### config.mk
export PLATFORM = ihp-sg13g2
export DESIGN_NAME = register_file_2r1w
export DESIGN_NICKNAME = d
export VERILOG_FILES = /design/src/rtl/register_file_2r1w.sv
export SDC_FILE = /design/constraint.sdc
export NUM_CORES = 1
export LEC_CHECK = 0
export BUFFER_PORTS_ARGS = -buffer_cell sg13g2_buf_2
export CAP_MARGIN = 20
export CORE_MARGIN = 20
export CORE_UTILIZATION = 58
export DETAILED_ROUTE_END_ITERATION = 10
export GPL_TIMING_DRIVEN = 0
export PLACE_DENSITY = 0.81
export RECOVER_POWER = 50
export SYNTH_ARGS = -nofsm -noshare
export SYNTH_HDL_FRONTEND = slang
export SYNTH_SLANG_ARGS = --single-unit
### constraint.sdc
create_clock -name clk -period 1.3 [get_ports clk]
set_input_delay 0.26 -clock clk [delete_from_list [all_inputs] [get_ports clk]]
set_output_delay 0.26 -clock clk [all_outputs]
set_load 0.05 [all_outputs]
### src/rtl/register_file_2r1w.sv
// Two-read, one-write register file with lane-masked writes, registered reads,
// optional write-first forwarding and a sequential whole-array clear engine.
//
// state | meaning
// IDLE  | normal operation, writes accepted, waiting for clr_req
// SWEEP | zeroing entry[ptr] each cycle, user writes dropped
module register_file_2r1w #(
  parameter int DATA_WIDTH = 8,
  parameter int ADDR_WIDTH = 2,
  parameter int LANE_WIDTH = 8,
  parameter int BYPASS     = 1
) (
  input  logic                               clk,
  input  logic                               reset,
  input  logic                               w_en,
  input  logic [ADDR_WIDTH-1:0]              w_addr,
  input  logic [DATA_WIDTH-1:0]              w_data,
  input  logic [DATA_WIDTH/LANE_WIDTH-1:0]   w_be,
  output logic                               w_err,
  input  logic                               r_en_a,
  input  logic [ADDR_WIDTH-1:0]              r_addr_a,
  output logic [DATA_WIDTH-1:0]              r_data_a,
  output logic                               r_valid_a,
  input  logic                               r_en_b,
  input  logic [ADDR_WIDTH-1:0]              r_addr_b,
  output logic [DATA_WIDTH-1:0]              r_data_b,
  output logic                               r_valid_b,
  input  logic                               clr_req,
  output logic                               clr_busy
);

  localparam int NUM_LANES = DATA_WIDTH / LANE_WIDTH;
  localparam int DEPTH     = 2 ** ADDR_WIDTH;
  localparam logic [ADDR_WIDTH-1:0] LAST_ADDR = ADDR_WIDTH'(DEPTH - 1);

  typedef enum logic {IDLE, SWEEP} state_t;

  state_t                  state;
  logic [ADDR_WIDTH-1:0]   ptr;
  logic [DATA_WIDTH-1:0]   mem [DEPTH];

  logic                    wr_acc;
  logic                    sweep_we;
  logic [DATA_WIDTH-1:0]   fwd_a;
  logic [DATA_WIDTH-1:0]   fwd_b;

  assign wr_acc   = w_en && !clr_busy;
  // A reset edge must not clear one more entry.
  assign sweep_we = (state == SWEEP) && !reset;

  always_ff @(posedge clk) begin
    if (reset) begin
      state    <= IDLE;
      ptr      <= '0;
      clr_busy <= 1'b0;
    end else begin
      case (state)
        IDLE: begin
          if (clr_req) begin
            state    <= SWEEP;
            ptr      <= '0;
            clr_busy <= 1'b1;
          end
        end
        SWEEP: begin
          if (ptr == LAST_ADDR) begin
            state    <= IDLE;
            ptr      <= '0;
            clr_busy <= 1'b0;
          end else begin
            ptr <= ptr + 1'b1;
          end
        end
        default: begin
          state    <= IDLE;
          ptr      <= '0;
          clr_busy <= 1'b0;
        end
      endcase
    end
  end

  always_ff @(posedge clk) begin
    if (reset) begin
      w_err <= 1'b0;
    end else begin
      w_err <= w_en && clr_busy;
    end
  end

  // Storage is deliberately left out of reset.
  always_ff @(posedge clk) begin
    if (sweep_we) begin
      mem[ptr] <= '0;
    end else if (wr_acc) begin
      for (int i = 0; i < NUM_LANES; i++) begin
        if (w_be[i]) begin
          mem[w_addr][i*LANE_WIDTH +: LANE_WIDTH] <= w_data[i*LANE_WIDTH +: LANE_WIDTH];
        end
      end
    end
  end

  // Sweep writes forward as a full-lane zero write.
  always_comb begin
    fwd_a = mem[r_addr_a];
    fwd_b = mem[r_addr_b];
    if (BYPASS != 0) begin
      if (sweep_we) begin
        if (ptr == r_addr_a) fwd_a = '0;
        if (ptr == r_addr_b) fwd_b = '0;
      end else if (wr_acc) begin
        for (int i = 0; i < NUM_LANES; i++) begin
          if (w_be[i] && (w_addr == r_addr_a)) begin
            fwd_a[i*LANE_WIDTH +: LANE_WIDTH] = w_data[i*LANE_WIDTH +: LANE_WIDTH];
          end
          if (w_be[i] && (w_addr == r_addr_b)) begin
            fwd_b[i*LANE_WIDTH +: LANE_WIDTH] = w_data[i*LANE_WIDTH +: LANE_WIDTH];
          end
        end
      end
    end
  end

  always_ff @(posedge clk) begin
    if (reset) begin
      r_data_a  <= '0;
      r_valid_a <= 1'b0;
      r_data_b  <= '0;
      r_valid_b <= 1'b0;
    end else begin
      r_valid_a <= r_en_a;
      r_valid_b <= r_en_b;
      if (r_en_a) r_data_a <= fwd_a;
      if (r_en_b) r_data_b <= fwd_b;
    end
  end

endmodule

### ihp-sg13g2_excerpts/config.mk
# From ihp-sg13g2/config.mk (excerpt)
# The design's config.mk overrides what is set with ?=.
export DONT_USE_CELLS += \
sg13g2_lgcp_1 \
sg13g2_sighold \
sg13g2_slgcp_1 \
sg13g2_dfrbp_2
export IO_PLACER_V ?= Metal2
export IO_PLACER_H ?= Metal3
export CORE_MARGIN ?= 17.5
export PLACE_DENSITY ?= 0.65
export MIN_ROUTING_LAYER    ?= Metal2
export MAX_ROUTING_LAYER    ?= Metal5
### ihp-sg13g2_excerpts/tech.lef
# From ihp-sg13g2/lef/sg13g2_tech.lef (excerpt)
LAYER Metal1
  TYPE ROUTING ;
  DIRECTION HORIZONTAL ;
  PITCH 0.42 ;
  WIDTH 0.16 ;
END Metal1
LAYER Metal2
  TYPE ROUTING ;
  DIRECTION VERTICAL ;
  PITCH 0.48 ;
  WIDTH 0.20 ;
END Metal2
LAYER Metal3
  TYPE ROUTING ;
  DIRECTION HORIZONTAL ;
  PITCH 0.42 ;
  WIDTH 0.20 ;
END Metal3
LAYER Metal4
  TYPE ROUTING ;
  DIRECTION VERTICAL ;
  PITCH 0.48 ;
  WIDTH 0.20 ;
END Metal4
LAYER Metal5
  TYPE ROUTING ;
  DIRECTION HORIZONTAL ;
  PITCH 0.42 ;
  WIDTH 0.20 ;
END Metal5
# From ihp-sg13g2/lef/sg13g2_stdcell.lef (excerpt)
SITE CoreSite
  CLASS CORE ;
  SIZE 0.48 BY 3.78 ;
END CoreSite
### ihp-sg13g2_excerpts/setRC.tcl
# From ihp-sg13g2/setRC.tcl (excerpt)
# kohm/um and pF/um, for estimates until the routed wires are extracted.
set_layer_rc -layer Metal2 -resistance 2.53519E-03 -capacitance 1.69121E-04
set_layer_rc -layer Metal3 -resistance 1.54329E-03 -capacitance 1.82832E-04
set_layer_rc -layer Metal4 -resistance 6.31424E-04 -capacitance 1.66454E-04
set_layer_rc -layer Metal5 -resistance 6.84051E-04 -capacitance 8.57431E-05
set_wire_rc -signal -resistance 2.07259E-03 -capacitance 1.73072E-04
set_wire_rc -clock -resistance 2.48603E-03 -capacitance 1.44812E-04
### ihp-sg13g2_excerpts/cells.lib
/* Excerpt of the cell library that the flow read, with its values unchanged. Cells: for some kinds
   of gate, the type with the most total area after synthesis of run 1. Some cells of the worst
   setup path after layout of run 1 are included. Some of that path's arcs have their delay table,
   in full. Where several tables fit an arc's edges, the slowest sets its delay; tables that set no
   delay on this path are left out. Everything else is left out. */
/* ihp-sg13g2/lib/sg13g2_stdcell_typ_1p20V_25C.lib */
library (sg13g2_stdcell_typ_1p20V_25C) {
  delay_model : table_lookup;
  capacitive_load_unit (1,pf);
  leakage_power_unit : "1pW";
  time_unit : "1ns";
  voltage_unit : "1V";
  nom_temperature : 25;
  nom_voltage : 1.2;
  operating_conditions (sg13g2_stdcell_typ_1p20V_25C) {
    process : 1;
    temperature : 25;
    voltage : 1.2;
  }
  lu_table_template (TIMING_DELAY_7x7ds1) {
    variable_1 : input_net_transition;
    variable_2 : total_output_net_capacitance;
  }
  cell (sg13g2_buf_1) {
    area : 7.2576;
    pin (X) {
      direction : "output";
      function : "A";
      timing () {
        related_pin : "A";
        timing_sense : positive_unate;
        timing_type : combinational;
        cell_rise (TIMING_DELAY_7x7ds1) {
          index_1 ("0.0186, 0.0966, 0.174, 0.3294, 0.6408, 1.263, 2.5074");
          index_2 ("0.001, 0.0234, 0.039, 0.0648, 0.108, 0.18, 0.3");
          values ( \
            "0.0497009, 0.115315, 0.158891, 0.230819, 0.350969, 0.551218, 0.884669", \
            "0.0829743, 0.149228, 0.192875, 0.26469, 0.385024, 0.585176, 0.91895", \
            "0.103788, 0.170779, 0.214343, 0.286279, 0.406452, 0.606907, 0.940268", \
            "0.132908, 0.202704, 0.246186, 0.317797, 0.437829, 0.63809, 0.971759", \
            "0.172056, 0.249008, 0.292117, 0.363637, 0.483223, 0.683356, 1.01661", \
            "0.224761, 0.315172, 0.358203, 0.429152, 0.5489, 0.747993, 1.08054", \
            "0.295565, 0.406667, 0.45348, 0.525325, 0.64542, 0.845755, 1.1786" \
          );
        }
      }
    }
    pin (A) {
      direction : "input";
      capacitance : 0.00226339;
    }
  }
  cell (sg13g2_dfrbpq_1) {
    area : 48.9888;
    cell_leakage_power : 510.516;
    pin (Q) {
      direction : "output";
      function : "IQ";
    }
    pin (CLK) {
      direction : "input";
      capacitance : 0.00276968;
    }
    pin (D) {
      direction : "input";
      capacitance : 0.00141962;
    }
    pin (RESET_B) {
      direction : "input";
      capacitance : 0.00508666;
    }
    ff (IQ,IQN) {
      clear : "RESET_B'";
      clocked_on : "CLK";
      next_state : "D";
    }
  }
  cell (sg13g2_mux4_1) {
    area : 38.1024;
    cell_leakage_power : 464.975;
    pin (X) {
      direction : "output";
      function : "(A0*(!S0*!S1))+(A1*(S0*!S1))+(A2*(!S0*S1))+(A3*(S0*S1))";
    }
    pin (A0) {
      direction : "input";
      capacitance : 0.0027824;
    }
    pin (A1) {
      direction : "input";
      capacitance : 0.00275974;
    }
    pin (A2) {
      direction : "input";
      capacitance : 0.00278105;
    }
    pin (A3) {
      direction : "input";
      capacitance : 0.00284281;
    }
    pin (S0) {
      direction : "input";
      capacitance : 0.00824878;
    }
    pin (S1) {
      direction : "input";
      capacitance : 0.00501805;
    }
  }
  cell (sg13g2_nand2_1) {
    area : 7.2576;
    cell_leakage_power : 81.2456;
    pin (Y) {
      direction : "output";
      function : "!(A*B)";
    }
    pin (A) {
      direction : "input";
      capacitance : 0.00288593;
    }
    pin (B) {
      direction : "input";
      capacitance : 0.00297812;
    }
  }
  cell (sg13g2_o21ai_1) {
    area : 9.072;
    cell_leakage_power : 126.64;
    pin (Y) {
      direction : "output";
      function : "!((A1+A2)*B1)";
    }
    pin (A1) {
      direction : "input";
      capacitance : 0.00337155;
    }
    pin (A2) {
      direction : "input";
      capacitance : 0.0033406;
    }
    pin (B1) {
      direction : "input";
      capacitance : 0.00320963;
    }
  }
  cell (sg13g2_xor2_1) {
    area : 14.5152;
    pin (X) {
      direction : "output";
      function : "(A^B)";
      timing () {
        related_pin : "B";
        timing_sense : positive_unate;
        timing_type : combinational;
        when : "!A";
        cell_rise (TIMING_DELAY_7x7ds1) {
          index_1 ("0.0186, 0.0966, 0.174, 0.3294, 0.6408, 1.263, 2.5074");
          index_2 ("0.001, 0.0234, 0.039, 0.0648, 0.108, 0.18, 0.3");
          values ( \
            "0.0748588, 0.203347, 0.292217, 0.440351, 0.688996, 1.10486, 1.79748", \
            "0.106176, 0.236836, 0.326459, 0.474968, 0.723575, 1.1395, 1.83238", \
            "0.127468, 0.258204, 0.347816, 0.496313, 0.745252, 1.16054, 1.85355", \
            "0.158904, 0.289961, 0.379787, 0.528071, 0.776976, 1.1926, 1.8856", \
            "0.203132, 0.33678, 0.426962, 0.574869, 0.823816, 1.23898, 1.93141", \
            "0.26273, 0.40308, 0.493507, 0.641577, 0.890709, 1.30495, 1.99694", \
            "0.338786, 0.497061, 0.586137, 0.734581, 0.983348, 1.39776, 2.08997" \
          );
        }
      }
    }
    pin (A) {
      direction : "input";
      capacitance : 0.00574527;
    }
    pin (B) {
      direction : "input";
      capacitance : 0.00513561;
    }
  }
}
---- Cells and area after synthesis of run 1, for the excerpt's cell types ----
cells by type
  cell type         number  area (um^2)
  dfrbpq_1          55      2694.4
  mux4_1            16      609.6
  nand2_1           66      479.0
  o21ai_1           48      435.5
  buf_1             12      87.1
  xor2_1            4       58.1
  other types (17)  100     1119.4
  total             301     5483.0

---- Worst setup path after layout of run 1, arc by arc ----
Extracted parasitics: loads include the wires, and delays are computed at the effective capacitance, not at the whole load.
launch
  path type ............................... input to register
  arrival at the input port ............... 0.2600 ns
arcs
  cell type  pins     transitions   wire delay to the input (ns)  input slew (ns)  fanout  load (pF)  arc delay (ns)  output arrival (ns)
  buf_4      A to X   rise to rise  0.0002                        0.0003           3       0.0318     0.0858          0.3459
  buf_1      A to X   rise to rise  0.0003                        0.0462           8       0.0877     0.3056          0.6518
  xor2_1     B to X   rise to rise  0.0014                        0.3593           2       0.0109     0.2209          0.8742
  or4_1      D to X   rise to rise  0.0001                        0.1397           1       0.0038     0.1161          0.9904
  buf_1      A to X   rise to rise  0.0000                        0.0315           8       0.0374     0.1597          1.1500
  nand3_1    A to Y   rise to fall  0.0002                        0.1578           1       0.0074     0.1284          1.2787
  a21oi_1    A1 to Y  fall to rise  0.0001                        0.1017           1       0.0065     0.1076          1.3864
at the end point
  arrival ................................. 1.3865 ns
  data required time ...................... 1.3972 ns
  setup slack ............................. 0.0107 ns

==> results of run 1 <==
[per-stage QoR]
stage          setup WS [ns]  cell area [um2]  cells
2_1_floorplan          0.174             5880    355
3_3_place_gp          0.0152             6170    388
3_5_place_dp          -0.517             6290    404
4_1_cts               0.0307             6500    421
5_1_grt              0.00283             6500    424
6_report              0.0107             6500    424
[worst min-delay path by stage]
stage / endpoint / slack (ns) / from
6_report: r_valid_b$_SDFF_PP0_ / 0.14 / reset
3_3_place_gp: mem[3][2]$_DFFE_PP_ / 0.29 / mem[3][2]$_DFFE_PP_
5_1_grt: r_valid_b$_SDFF_PP0_ / 0.10 / reset
4_1_cts: r_valid_b$_SDFF_PP0_ / 0.12 / reset
2_1_floorplan: mem[1][0]$_DFFE_PP_ / 0.28 / mem[1][0]$_DFFE_PP_
3_5_place_dp: mem[3][5]$_DFFE_PP_ / 0.30 / mem[3][5]$_DFFE_PP_
[state kept, by name, indices dropped and copies added (netlist names)]
signal,flops
r_valid_a,1
r_valid_b,1
state,1
mem,32
w_err,1
clr_busy,1
ptr,2
r_data_b,8
r_data_a,8
[cell type report]
cell class                 instances  share of cell area (%)
timing repair buffer              59                    7.59
clock buffer                       9                    2.01
tie                               55                    6.14
buffer                            23                    4.52
inverter                           6                   0.503
clock inverter                     1                  0.0838
sequential                        55                    41.5
multi-input combinational        216                    37.7
[power groups by stage]
stage / sequential (mW) / clock [mW] / combinational (mW)
2_1_floorplan: 2.77 / 0 / 0.380
3_3_place_gp: 2.72 / 0 / 0.562
3_5_place_dp: 2.74 / 0 / 0.591
4_1_cts: 2.70 / 0.623 / 0.600
5_1_grt: 2.72 / 0.677 / 0.648
6_report: 2.70 / 0.599 / 0.595
[logic make-up (layout without fill, tap and decap cells)]
logic type	Yosys count	in the layout	synth area share (%)
AO/OA/AOI/OAI	83	83	13.8
XOR/XNOR	8	8	2.12
buffers and inverters	29	98	6.09
flip-flops	55	55	49.1
multiplexers	16	16	11.1
other	1	55	0.132
AND/OR/NAND/NOR	109	109	17.6
[Yosys cell counts]
| master | n | area [um2] |
|---|---|---|
| a21oi_1 | 33 | 299 |
| a22oi_1 | 2 | 21.7 |
| and2_1 | 1 | 9.07 |
| and3_1 | 1 | 12.7 |
| buf_1 | 12 | 87.1 |
| buf_4 | 5 | 72.6 |
| buf_8 | 6 | 142 |
| dfrbpq_1 | 55 | 2690 |
| inv_1 | 6 | 32.7 |
| mux4_1 | 16 | 610 |
| nand2_1 | 66 | 479 |
| nand2b_1 | 2 | 18.1 |
| nand3_1 | 20 | 181 |
| nand3b_1 | 2 | 25.4 |
| nor2_1 | 6 | 43.5 |
| nor2b_1 | 1 | 9.07 |
| nor2b_2 | 1 | 12.7 |
| nor4_2 | 6 | 131 |
| o21ai_1 | 48 | 435 |
| or4_1 | 3 | 43.5 |
| tiehi | 1 | 7.26 |
| xnor2_1 | 4 | 58.1 |
| xor2_1 | 4 | 58.1 |
[routing by layer]
metal / vias up / GRT usage, % / wire length (um) / part of all wire [%]
Metal1: 1317 / - / - / -
Metal2: 1108 / 19.8 / 5700 / 56
Metal3: 33 / 11.6 / 4370 / 43
Metal4: 0 / 0 / 191 / 1.9
Metal5: - / 0 / 0 / 0
[timing repair]
| action | in CTS | in global routing |
|---|---|---|
| setup endpoints to repair | 39 | 22 |
| pin swaps | 6 | 2 |
| setup buffers | 7 | 3 |
| resized for setup | 4 | 5 |
==> impl_metrics.json, run 1 <==
{
  "crit_required_ns": 1.40,
  "die-area_um2": 18800,
  "intPower_mw": 3.12,
  "worst_slew_pin_slew_ns": 0.359,
  "mostFrequentLayoutCells": "nand2_1, tiehi, dfrbpq_1",
  "whs_ns": 0.136,
  "total_power_mw": 3.90,
  "worstSetupEndpointType": "register",
  "io_pins": 41,
  "syn_area_per_cell_um2": 18.2,
  "place_hpwl_mm": 8.30,
  "path_delay_family": "buffers and inverters",
  "fin_setup_tns_ns": 0,
  "drv_fanout": 0,
  "period_share_pct": 99.2,
  "reg2reg_slack_ns": 0.12,
  "peakVddDrop_mv": 5.13,
  "cts_tree": "done",
  "cap_violations": 0,
  "layout-drive-gt1-share_pct": 11.6,
  "nFillCells": 451,
  "fin_crit_ns": 1.29,
  "ant_nets": 0,
  "start_util_pct": 59.8,
  "rows": 25,
  "syn_to_final_growth_pct": 18.5,
  "hold_class": "primary input to register",
  "routed_via_density": 5.80,
  "initialDrtViolationCount": 153,
  "final_nets": 446,
  "multi_input_area_um2": 2450,
  "dr.pass1.iters": 4,
  "htree_num_levels": 3,
  "ys_seq_elements": 55,
  "crit_end": "r_data_b[1]$_SDFFE_PP0P_",
  "gp_congestion": 0.515,
  "skew_ns": 0.00394,
  "seqPwrFrac_pct": 69.4,
  "wl_per_cell_um": 24.2,
  "crit_type": "primary input to register",
  "arrival_ns": 1.39,
  "die_w_um": 137,
  "synth.yosys.seq_area_share_pct": 49.1,
  "max_freq_mhz": 776,
  "insertion_delay_ns": 0.23,
  "antenna_cells": 0,
  "finish.utilization_pct": 70.9,
  "rr_worst_depth": 8,
  "dr_total_vias": 2458,
  "antenna_found_initial": 0,
  "ctsLongestPathBuffers": 2,
  "worstSetupStartpoint": "r_addr_b[0]",
  "drv_slew": 0,
  "synth_warnings": 1,
  "path_cells": "buf_4 > buf_1 > xor2_1 > or4_1 > buf_1 > nand3_1 > a21oi_1",
  "grt_setup_unrepaired": "no",
  "numCtsBuffers": 9,
  "cp_common_cell": "buf_1",
  "grt_max_degree": 9,
  "power.share.clock_pct": 15.4,
  "hold_depth": 2,
  "synth.distinct_cells": 23,
  "cts.sinks": 55,
  "grt_overflow": 0,
  "outcome": "completed",
  "netlist_instances": 301,
  "clk_pin_slew_ns": 0.05,
  "path_depth": 7,
  "well_tap_count": 0,
  "final_common_cell": "nand2_1",
  "slowest_stage": "buf_1",
  "p_per_area_nw_per_um2": 600,
  "p_switching_mw": 0.774,
  "cts_root_buf": "buf_4",
  "die_h_um": 137,
  "path_max_fanout": 8,
  "p_leak_nw": 198,
  "first_global_vias": 2561,
  "startpoint_type": "primary input",
  "core-area_um2": 9160,
  "holdBufCountCts": 0,
  "finalHoldViolCount": 0,
  "io_buffers": 33,
  "drc": 0,
  "wirelength_mm": 10.3,
  "r2r_start": "state$_SDFF_PP0_",
  "synth_area_um2": 5480,
  "rr_endpoint": "mem[3][6]$_DFFE_PP_",
  "combPwrFrac_pct": 15.3,
  "slew_headroom_pct": 85.7,
  "final-setup-viol-count": 0,
  "switching_share_pct": 19.9,
  "critPathMaxStageDelay_ns": 0.31,
  "gr-usage-all-layers_pct": 7.57,
  "seq_area_um2": 2700,
  "crit_buf_inv": 3,
  "grt_pass1_wl_mm": 16.3
}
Power figures use the tool's default switching activity.
==> run 2: changes to the inputs <==
--- a/config.mk
+++ b/config.mk
@@ -5,7 +5,7 @@
 export SDC_FILE = /design/constraint.sdc
 export NUM_CORES = 1
 export LEC_CHECK = 0
-export BUFFER_PORTS_ARGS = -buffer_cell sg13g2_buf_2
+export BUFFER_PORTS_ARGS = -buffer_cell sg13g2_buf_4
 export CAP_MARGIN = 20
 export CORE_MARGIN = 20
 export CORE_UTILIZATION = 58
==> constraint.sdc (replaced) <==
create_clock -name clk -period 1.63 [get_ports clk]
set_input_delay 0.326 -clock clk [delete_from_list [all_inputs] [get_ports clk]]
set_output_delay 0.326 -clock clk [all_outputs]
set_load 0.05 [all_outputs]
==> impl_metrics.json, run 2 (synthesis results as in run 1) <==
{
  "routed_via_density": 5.99,
  "arrival_ns": 1.61,
  "antenna_cells": 0,
  "finalHoldViolCount": 0,
  "wirelength_mm": 10.8,
  "ctsLongestPathBuffers": 2,
  "seq_area_um2": 2690,
  "layout-drive-gt1-share_pct": 9.31,
  "switching_share_pct": 20.4,
  "whs_ns": 0.197,
  "hold_class": "primary input to register",
  "placed_cells": 404,
  "cap_violations": 0,
  "startpoint_type": "primary input",
  "grt_pass1_wl_mm": 16.8,
  "antenna_found_initial": 0,
  "drv_slew": 0,
  "numCtsBuffers": 9,
  "skew_ns": 0.00770,
  "intPower_mw": 2.49,
  "seqPwrFrac_pct": 69.0,
  "rr_worst_depth": 7,
  "final-setup-viol-count": 0,
  "worstSetupEndpointType": "register",
  "nFillCells": 446,
  "clk_pin_slew_ns": 0.05,
  "largest_register_ffs": 32,
  "die_w_um": 137,
  "initialDrtViolationCount": 186,
  "syn_to_final_growth_pct": 18.2,
  "final_nets": 441,
  "drv_fanout": 0,
  "grt_max_degree": 9,
  "drc": 0,
  "cts.sinks": 55,
  "insertion_delay_ns": 0.23,
  "p_leak_nw": 198,
  "crit_type": "primary input to register",
  "place_hpwl_mm": 8.82,
  "cts_tree": "done",
  "start_util_pct": 59.8,
  "top_register": "mem",
  "crit_end": "mem[0][7]$_DFFE_PP_",
  "finish.utilization_pct": 70.8,
  "fin_crit_ns": 1.51,
  "die-area_um2": 18800,
  "reg.largest.list": "mem (32), r_data_a (8), r_data_b (8)",
  "combPwrFrac_pct": 15.4,
  "power.share.clock_pct": 15.6,
  "crit_required_ns": 1.73,
  "wl_per_cell_um": 25.9,
  "cts_root_buf": "buf_4",
  "grt_overflow": 0,
  "first_global_vias": 2551,
  "gp_congestion": 0.516,
  "gr-usage-all-layers_pct": 7.90,
  "htree_num_levels": 3,
  "p_per_area_nw_per_um2": 483,
  "die_h_um": 137,
  "multi_input_area_um2": 2450,
  "final_common_cell": "nand2_1",
  "core-area_um2": 9160,
  "p_switching_mw": 0.637,
  "instances_no_fill": 419,
  "rr_endpoint": "mem[0][7]$_DFFE_PP_",
  "rows": 25,
  "ant_nets": 0,
  "r2r_start": "clr_busy$_SDFFE_PP0P_",
  "io_pins": 41,
  "mostFrequentLayoutCells": "nand2_1, dfrbpq_1, tiehi",
  "outcome": "completed",
  "min-delay-start": "reset",
  "dr_total_vias": 2508,
  "worstSetupStartpoint": "reset",
  "worst_slew_pin_slew_ns": 0.373,
  "total_power_mw": 3.13,
  "slew_headroom_pct": 85.1,
  "max_freq_mhz": 663,
  "holdBufCountCts": 0,
  "peakVddDrop_mv": 2.62,
  "dr.pass1.iters": 4,
  "reg2reg_slack_ns": 0.14,
  "path_max_fanout": 8,
  "well_tap_count": 0,
  "io_buffers": 33,
  "period_share_pct": 92.5,
  "grt_setup_unrepaired": "no"
}
run 2: changes by cell type in the layout (fill, tap and decap cells not counted), sizes merged:
| cell | previous run | this run |
|---|---|---|
| buf | 91 | 85 |
| dlygate4sd2 | 0 | 1 |
run 2: worst min path at each step:
stage,to,cells past startpoint
global route,r_valid_b$_SDFF_PP0_,2
detailed placement,mem[3][2]$_DFFE_PP_,2
global placement,mem[3][2]$_DFFE_PP_,2
CTS,r_valid_b$_SDFF_PP0_,2
floorplan,mem[1][0]$_DFFE_PP_,2
finish,r_valid_b$_SDFF_PP0_,2
run 2: through the flow:
step / setup TNS, ns / setup slack (ns) / instance area, um2
final: 0 / 0.122 / 6480
after global routing: 0 / 0.0166 / 6480
after CTS: 0 / 0.0449 / 6620
after detailed placement: -4.90 / -0.289 / 6470
after global placement: 0 / 0.306 / 6350
after floorplan: 0 / 0.487 / 5880
run 2: metal layers:
metal / vias up / wire length, um / global-route usage [%] / share of wire (%)
Metal1: 1314 / - / - / -
Metal4: 0 / 556 / 0 / 5.1
Metal3: 87 / 4480 / 11.6 / 41
Metal2: 1107 / 5800 / 21.2 / 54
Metal5: - / 0 / 0 / 0
run 2: layout make-up:
type | count | share of cell area [%]
Multi-Input combinational cell | 216 | 37.8
Buffer | 23 | 4.39
Tie cell | 55 | 6.16
Sequential cell | 55 | 41.6
Inverter | 6 | 0.504
Clock buffer | 9 | 2.02
Timing Repair Buffer | 54 | 7.53
Clock inverter | 1 | 0.0840
run 2: power by group through the flow:
| stage | Combinational, mW | Sequential [mW] | Clock [mW] |
|---|---|---|---|
| floorplan | 0.303 | 2.21 | 0 |
| global route | 0.527 | 2.17 | 0.542 |
| finish | 0.482 | 2.16 | 0.488 |
| detailed placement | 0.499 | 2.19 | 0 |
| global placement | 0.470 | 2.17 | 0 |
| CTS | 0.502 | 2.16 | 0.500 |
run 2: worst max-delay path, stage by stage:
cell,delay [ns]
buf_8,0.05
buf_1,0.16
nor2b_2,0.11
nor4_2,0.33
dlygate4sd2_1,0.31
buf_1,0.19
nand2_1,0.09
o21ai_1,0.04
run 2: repair_timing:
action	in CTS	in global routing
hold endpoints to repair	0	0
pin swaps	3	2
setup buffers	2	3
gates resized for setup	1	0
endpoints found under the setup margin	8	3
==> run 3: changes to the inputs <==
--- a/config.mk
+++ b/config.mk
@@ -5,13 +5,14 @@
 export SDC_FILE = /design/constraint.sdc
 export NUM_CORES = 1
 export LEC_CHECK = 0
+export ABC_AREA = 1
 export BUFFER_PORTS_ARGS = -buffer_cell sg13g2_buf_4
 export CAP_MARGIN = 20
 export CORE_MARGIN = 20
 export CORE_UTILIZATION = 58
 export DETAILED_ROUTE_END_ITERATION = 10
 export GPL_TIMING_DRIVEN = 0
-export PLACE_DENSITY = 0.81
+export PLACE_DENSITY = 0.8
 export RECOVER_POWER = 50
 export SYNTH_ARGS = -nofsm -noshare
 export SYNTH_HDL_FRONTEND = slang
==> impl_metrics.json, run 3 <==
{
  "outcome": "completed",
  "power.share.clock_pct": 16.7,
  "synth.distinct_cells": 24,
  "intPower_mw": 2.32,
  "synth_area_leaders": "dfrbpq_1, nand2_1, a21oi_1",
  "combPwrFrac_pct": 15.3,
  "holdBufCountCts": 0,
  "metal2_length_mm": 6.62,
  "ys_seq_elements": 55,
  "peakVddDrop_mv": 5.93,
  "synth.yosys.seq_area_share_pct": 46.5,
  "grt_overflow": 0,
  "place_hpwl_mm": 10.9,
  "synthFlopType": "dfrbpq_1",
  "die_w_um": 140,
  "seqPwrFrac_pct": 68.1,
  "max_freq_mhz": 655,
  "netlist_instances": 423,
  "switching_share_pct": 21.6,
  "well_tap_count": 0,
  "grt_pass1_wl_mm": 20.2,
  "cp_common_cell": "nand2_2",
  "drc": 0,
  "hold_class": "primary input to register",
  "routed_via_density": 5.99,
  "initialDrtViolationCount": 267,
  "path_max_fanout": 8,
  "fin_crit_ns": 1.53,
  "worstSetupEndpointType": "register",
  "arrival_ns": 1.65,
  "io_pins": 41,
  "path_cells": "inv_2 > nor2_2 > inv_2 > nand2_2 > buf_4 > nand2_2 > nand2_2 > nor2_2 > buf_4 > buf_8 > buf_1 > nand3_1 > nand2_1",
  "io_buffers": 36,
  "syn_area_per_cell_um2": 13.7,
  "pre_cts_slack_ns": -0.429,
  "p_switching_mw": 0.641,
  "p_leak_nw": 179,
  "cap_violations": 0,
  "drv_fanout": 0,
  "yosysTopAreaCell": "dfrbpq_1",
  "drv_slew": 0,
  "path_delay_family": "buffers and inverters",
  "wirelength_mm": 13.4,
  "gp_congestion": 0.506,
  "crit_type": "register to register",
  "grt_max_degree": 9,
  "die-area_um2": 19600,
  "dr.pass1.iters": 4,
  "die_h_um": 140,
  "dr_total_vias": 3318,
  "cts_tree": "done",
  "fin_ws_ns": 0.102,
  "synth_area_um2": 5790,
  "netlist.area_leader.share_pct": 46.5,
  "cts.sinks": 55,
  "antenna_cells": 0,
  "highest_layer": "Metal5",
  "period_share_pct": 93.7,
  "critPathMaxStageDelay_ns": 0.21,
  "htree_num_levels": 3,
  "ant_nets": 0,
  "wl_metal4_mm": 1.04,
  "final-setup-viol-count": 0,
  "syn_to_final_growth_pct": 20.2,
  "ys_top_cells_by_count": "nand2_1, a21oi_1, nand3_1, dfrbpq_1, o21ai_1",
  "crit_buf_inv": 6,
  "rows": 25,
  "wl_metal3_mm": 5.69,
  "numCtsBuffers": 9,
  "startpoint_type": "register",
  "wl_per_cell_um": 24.1,
  "skew_ns": 0.00826,
  "p_per_area_nw_per_um2": 426,
  "first_global_vias": 3216,
  "mostFrequentLayoutCells": "nand2_1, a21oi_1, buf_1",
  "gr-usage-all-layers_pct": 9.25,
  "whs_ns": 0.258,
  "final_nets": 576,
  "antenna_found_initial": 0,
  "cts_root_buf": "buf_4",
  "synth_warnings": 1,
  "slowest_stage": "dfrbpq_1",
  "layout-drive-gt1-share_pct": 9.57,
  "largest_register_ffs": 32,
  "top_register": "mem",
  "worst_slew_pin_slew_ns": 0.331,
  "clk_pin_slew_ns": 0.06,
  "finalHoldViolCount": 0,
  "crit_required_ns": 1.76,
  "slew_headroom_pct": 86.8,
  "core-area_um2": 9390,
  "start_util_pct": 61.7,
  "final_common_cell": "nand2_1",
  "reg.largest.list": "mem (32), r_data_a (8), r_data_b (8)",
  "insertion_delay_ns": 0.24,
  "yosysMostFrequentCell": "nand2_1",
  "ctsLongestPathBuffers": 2
}
[run 3: area by class of cell]
class / instances / area (um2)
Buffer: 21 / 205
Clock buffer: 9 / 131
Clock inverter: 1 / 5.44
Fill cell: 482 / 2430
Inverter: 37 / 210
Multi-Input combinational cell: 309 / 2670
Sequential cell: 55 / 2690
Tie cell: 55 / 399
Timing Repair Buffer: 67 / 640
[run 3: cell families (layout without fill, tap and decap cells)]
| kind of cell | after synthesis | after routing | share of synthesized area [%] |
|---|---|---|---|
| AND/OR/NAND/NOR | 188 | 188 | 26.3 |
| AO/OA/AOI/OAI | 113 | 113 | 17.9 |
| buffers and inverters | 58 | 135 | 7.18 |
| flip-flops | 55 | 55 | 46.5 |
| XOR/XNOR | 8 | 8 | 2.01 |
| other | 1 | 55 | 0.125 |
[run 3: timing repair]
| action | CTS | global route |
|---|---|---|
| setup buffers | 0 | 7 |
| resized for setup | 8 | 5 |
| endpoints found under the setup margin | 28 | 20 |
| hold endpoints to repair | 0 | 0 |
| pin swaps | 1 | 3 |
[run 3: final timing paths]
path	start	to	slack (ns)	cells past startpoint
hold reg to reg	mem[1][1]$_DFFE_PP_	mem[1][1]$_DFFE_PP_	0.29	2
setup reg to reg	state$_SDFF_PP0_	mem[0][3]$_DFFE_PP_	0.10	13
setup / recovery	state$_SDFF_PP0_	mem[0][3]$_DFFE_PP_	0.10	13
hold / removal	w_en	w_err$_SDFF_PP0_	0.26	2
[run 3: metrics by stage]
stage	instances	utilization [%]	total power [mW]	TNS [ns]	area, um2
after detailed placement	537	73.3	2.49	-8.01	6880
after global placement	513	71.4	2.46	0	6700
after floorplan	477	-	2.32	0	6180
after CTS	547	74.9	2.98	0	7040
final	554	74.1	2.96	0	6960
after global routing	554	74.1	3.06	-0.00105	6960
[run 3: metal layers]
layer	up-vias	track usage, %
Metal4	2	0.668
Metal5	-	0
Metal2	1474	24.0
Metal1	1663	-
Metal3	179	13.7
[run 3: power groups by stage]
stage               Combinational (mW)  Clock, mW  Sequential, mW
global route                     0.492      0.548            2.02
finish                           0.453      0.494            2.02
CTS                              0.457      0.501            2.02
global placement                 0.420          0            2.04
detailed placement               0.451          0            2.04
floorplan                        0.241          0            2.08
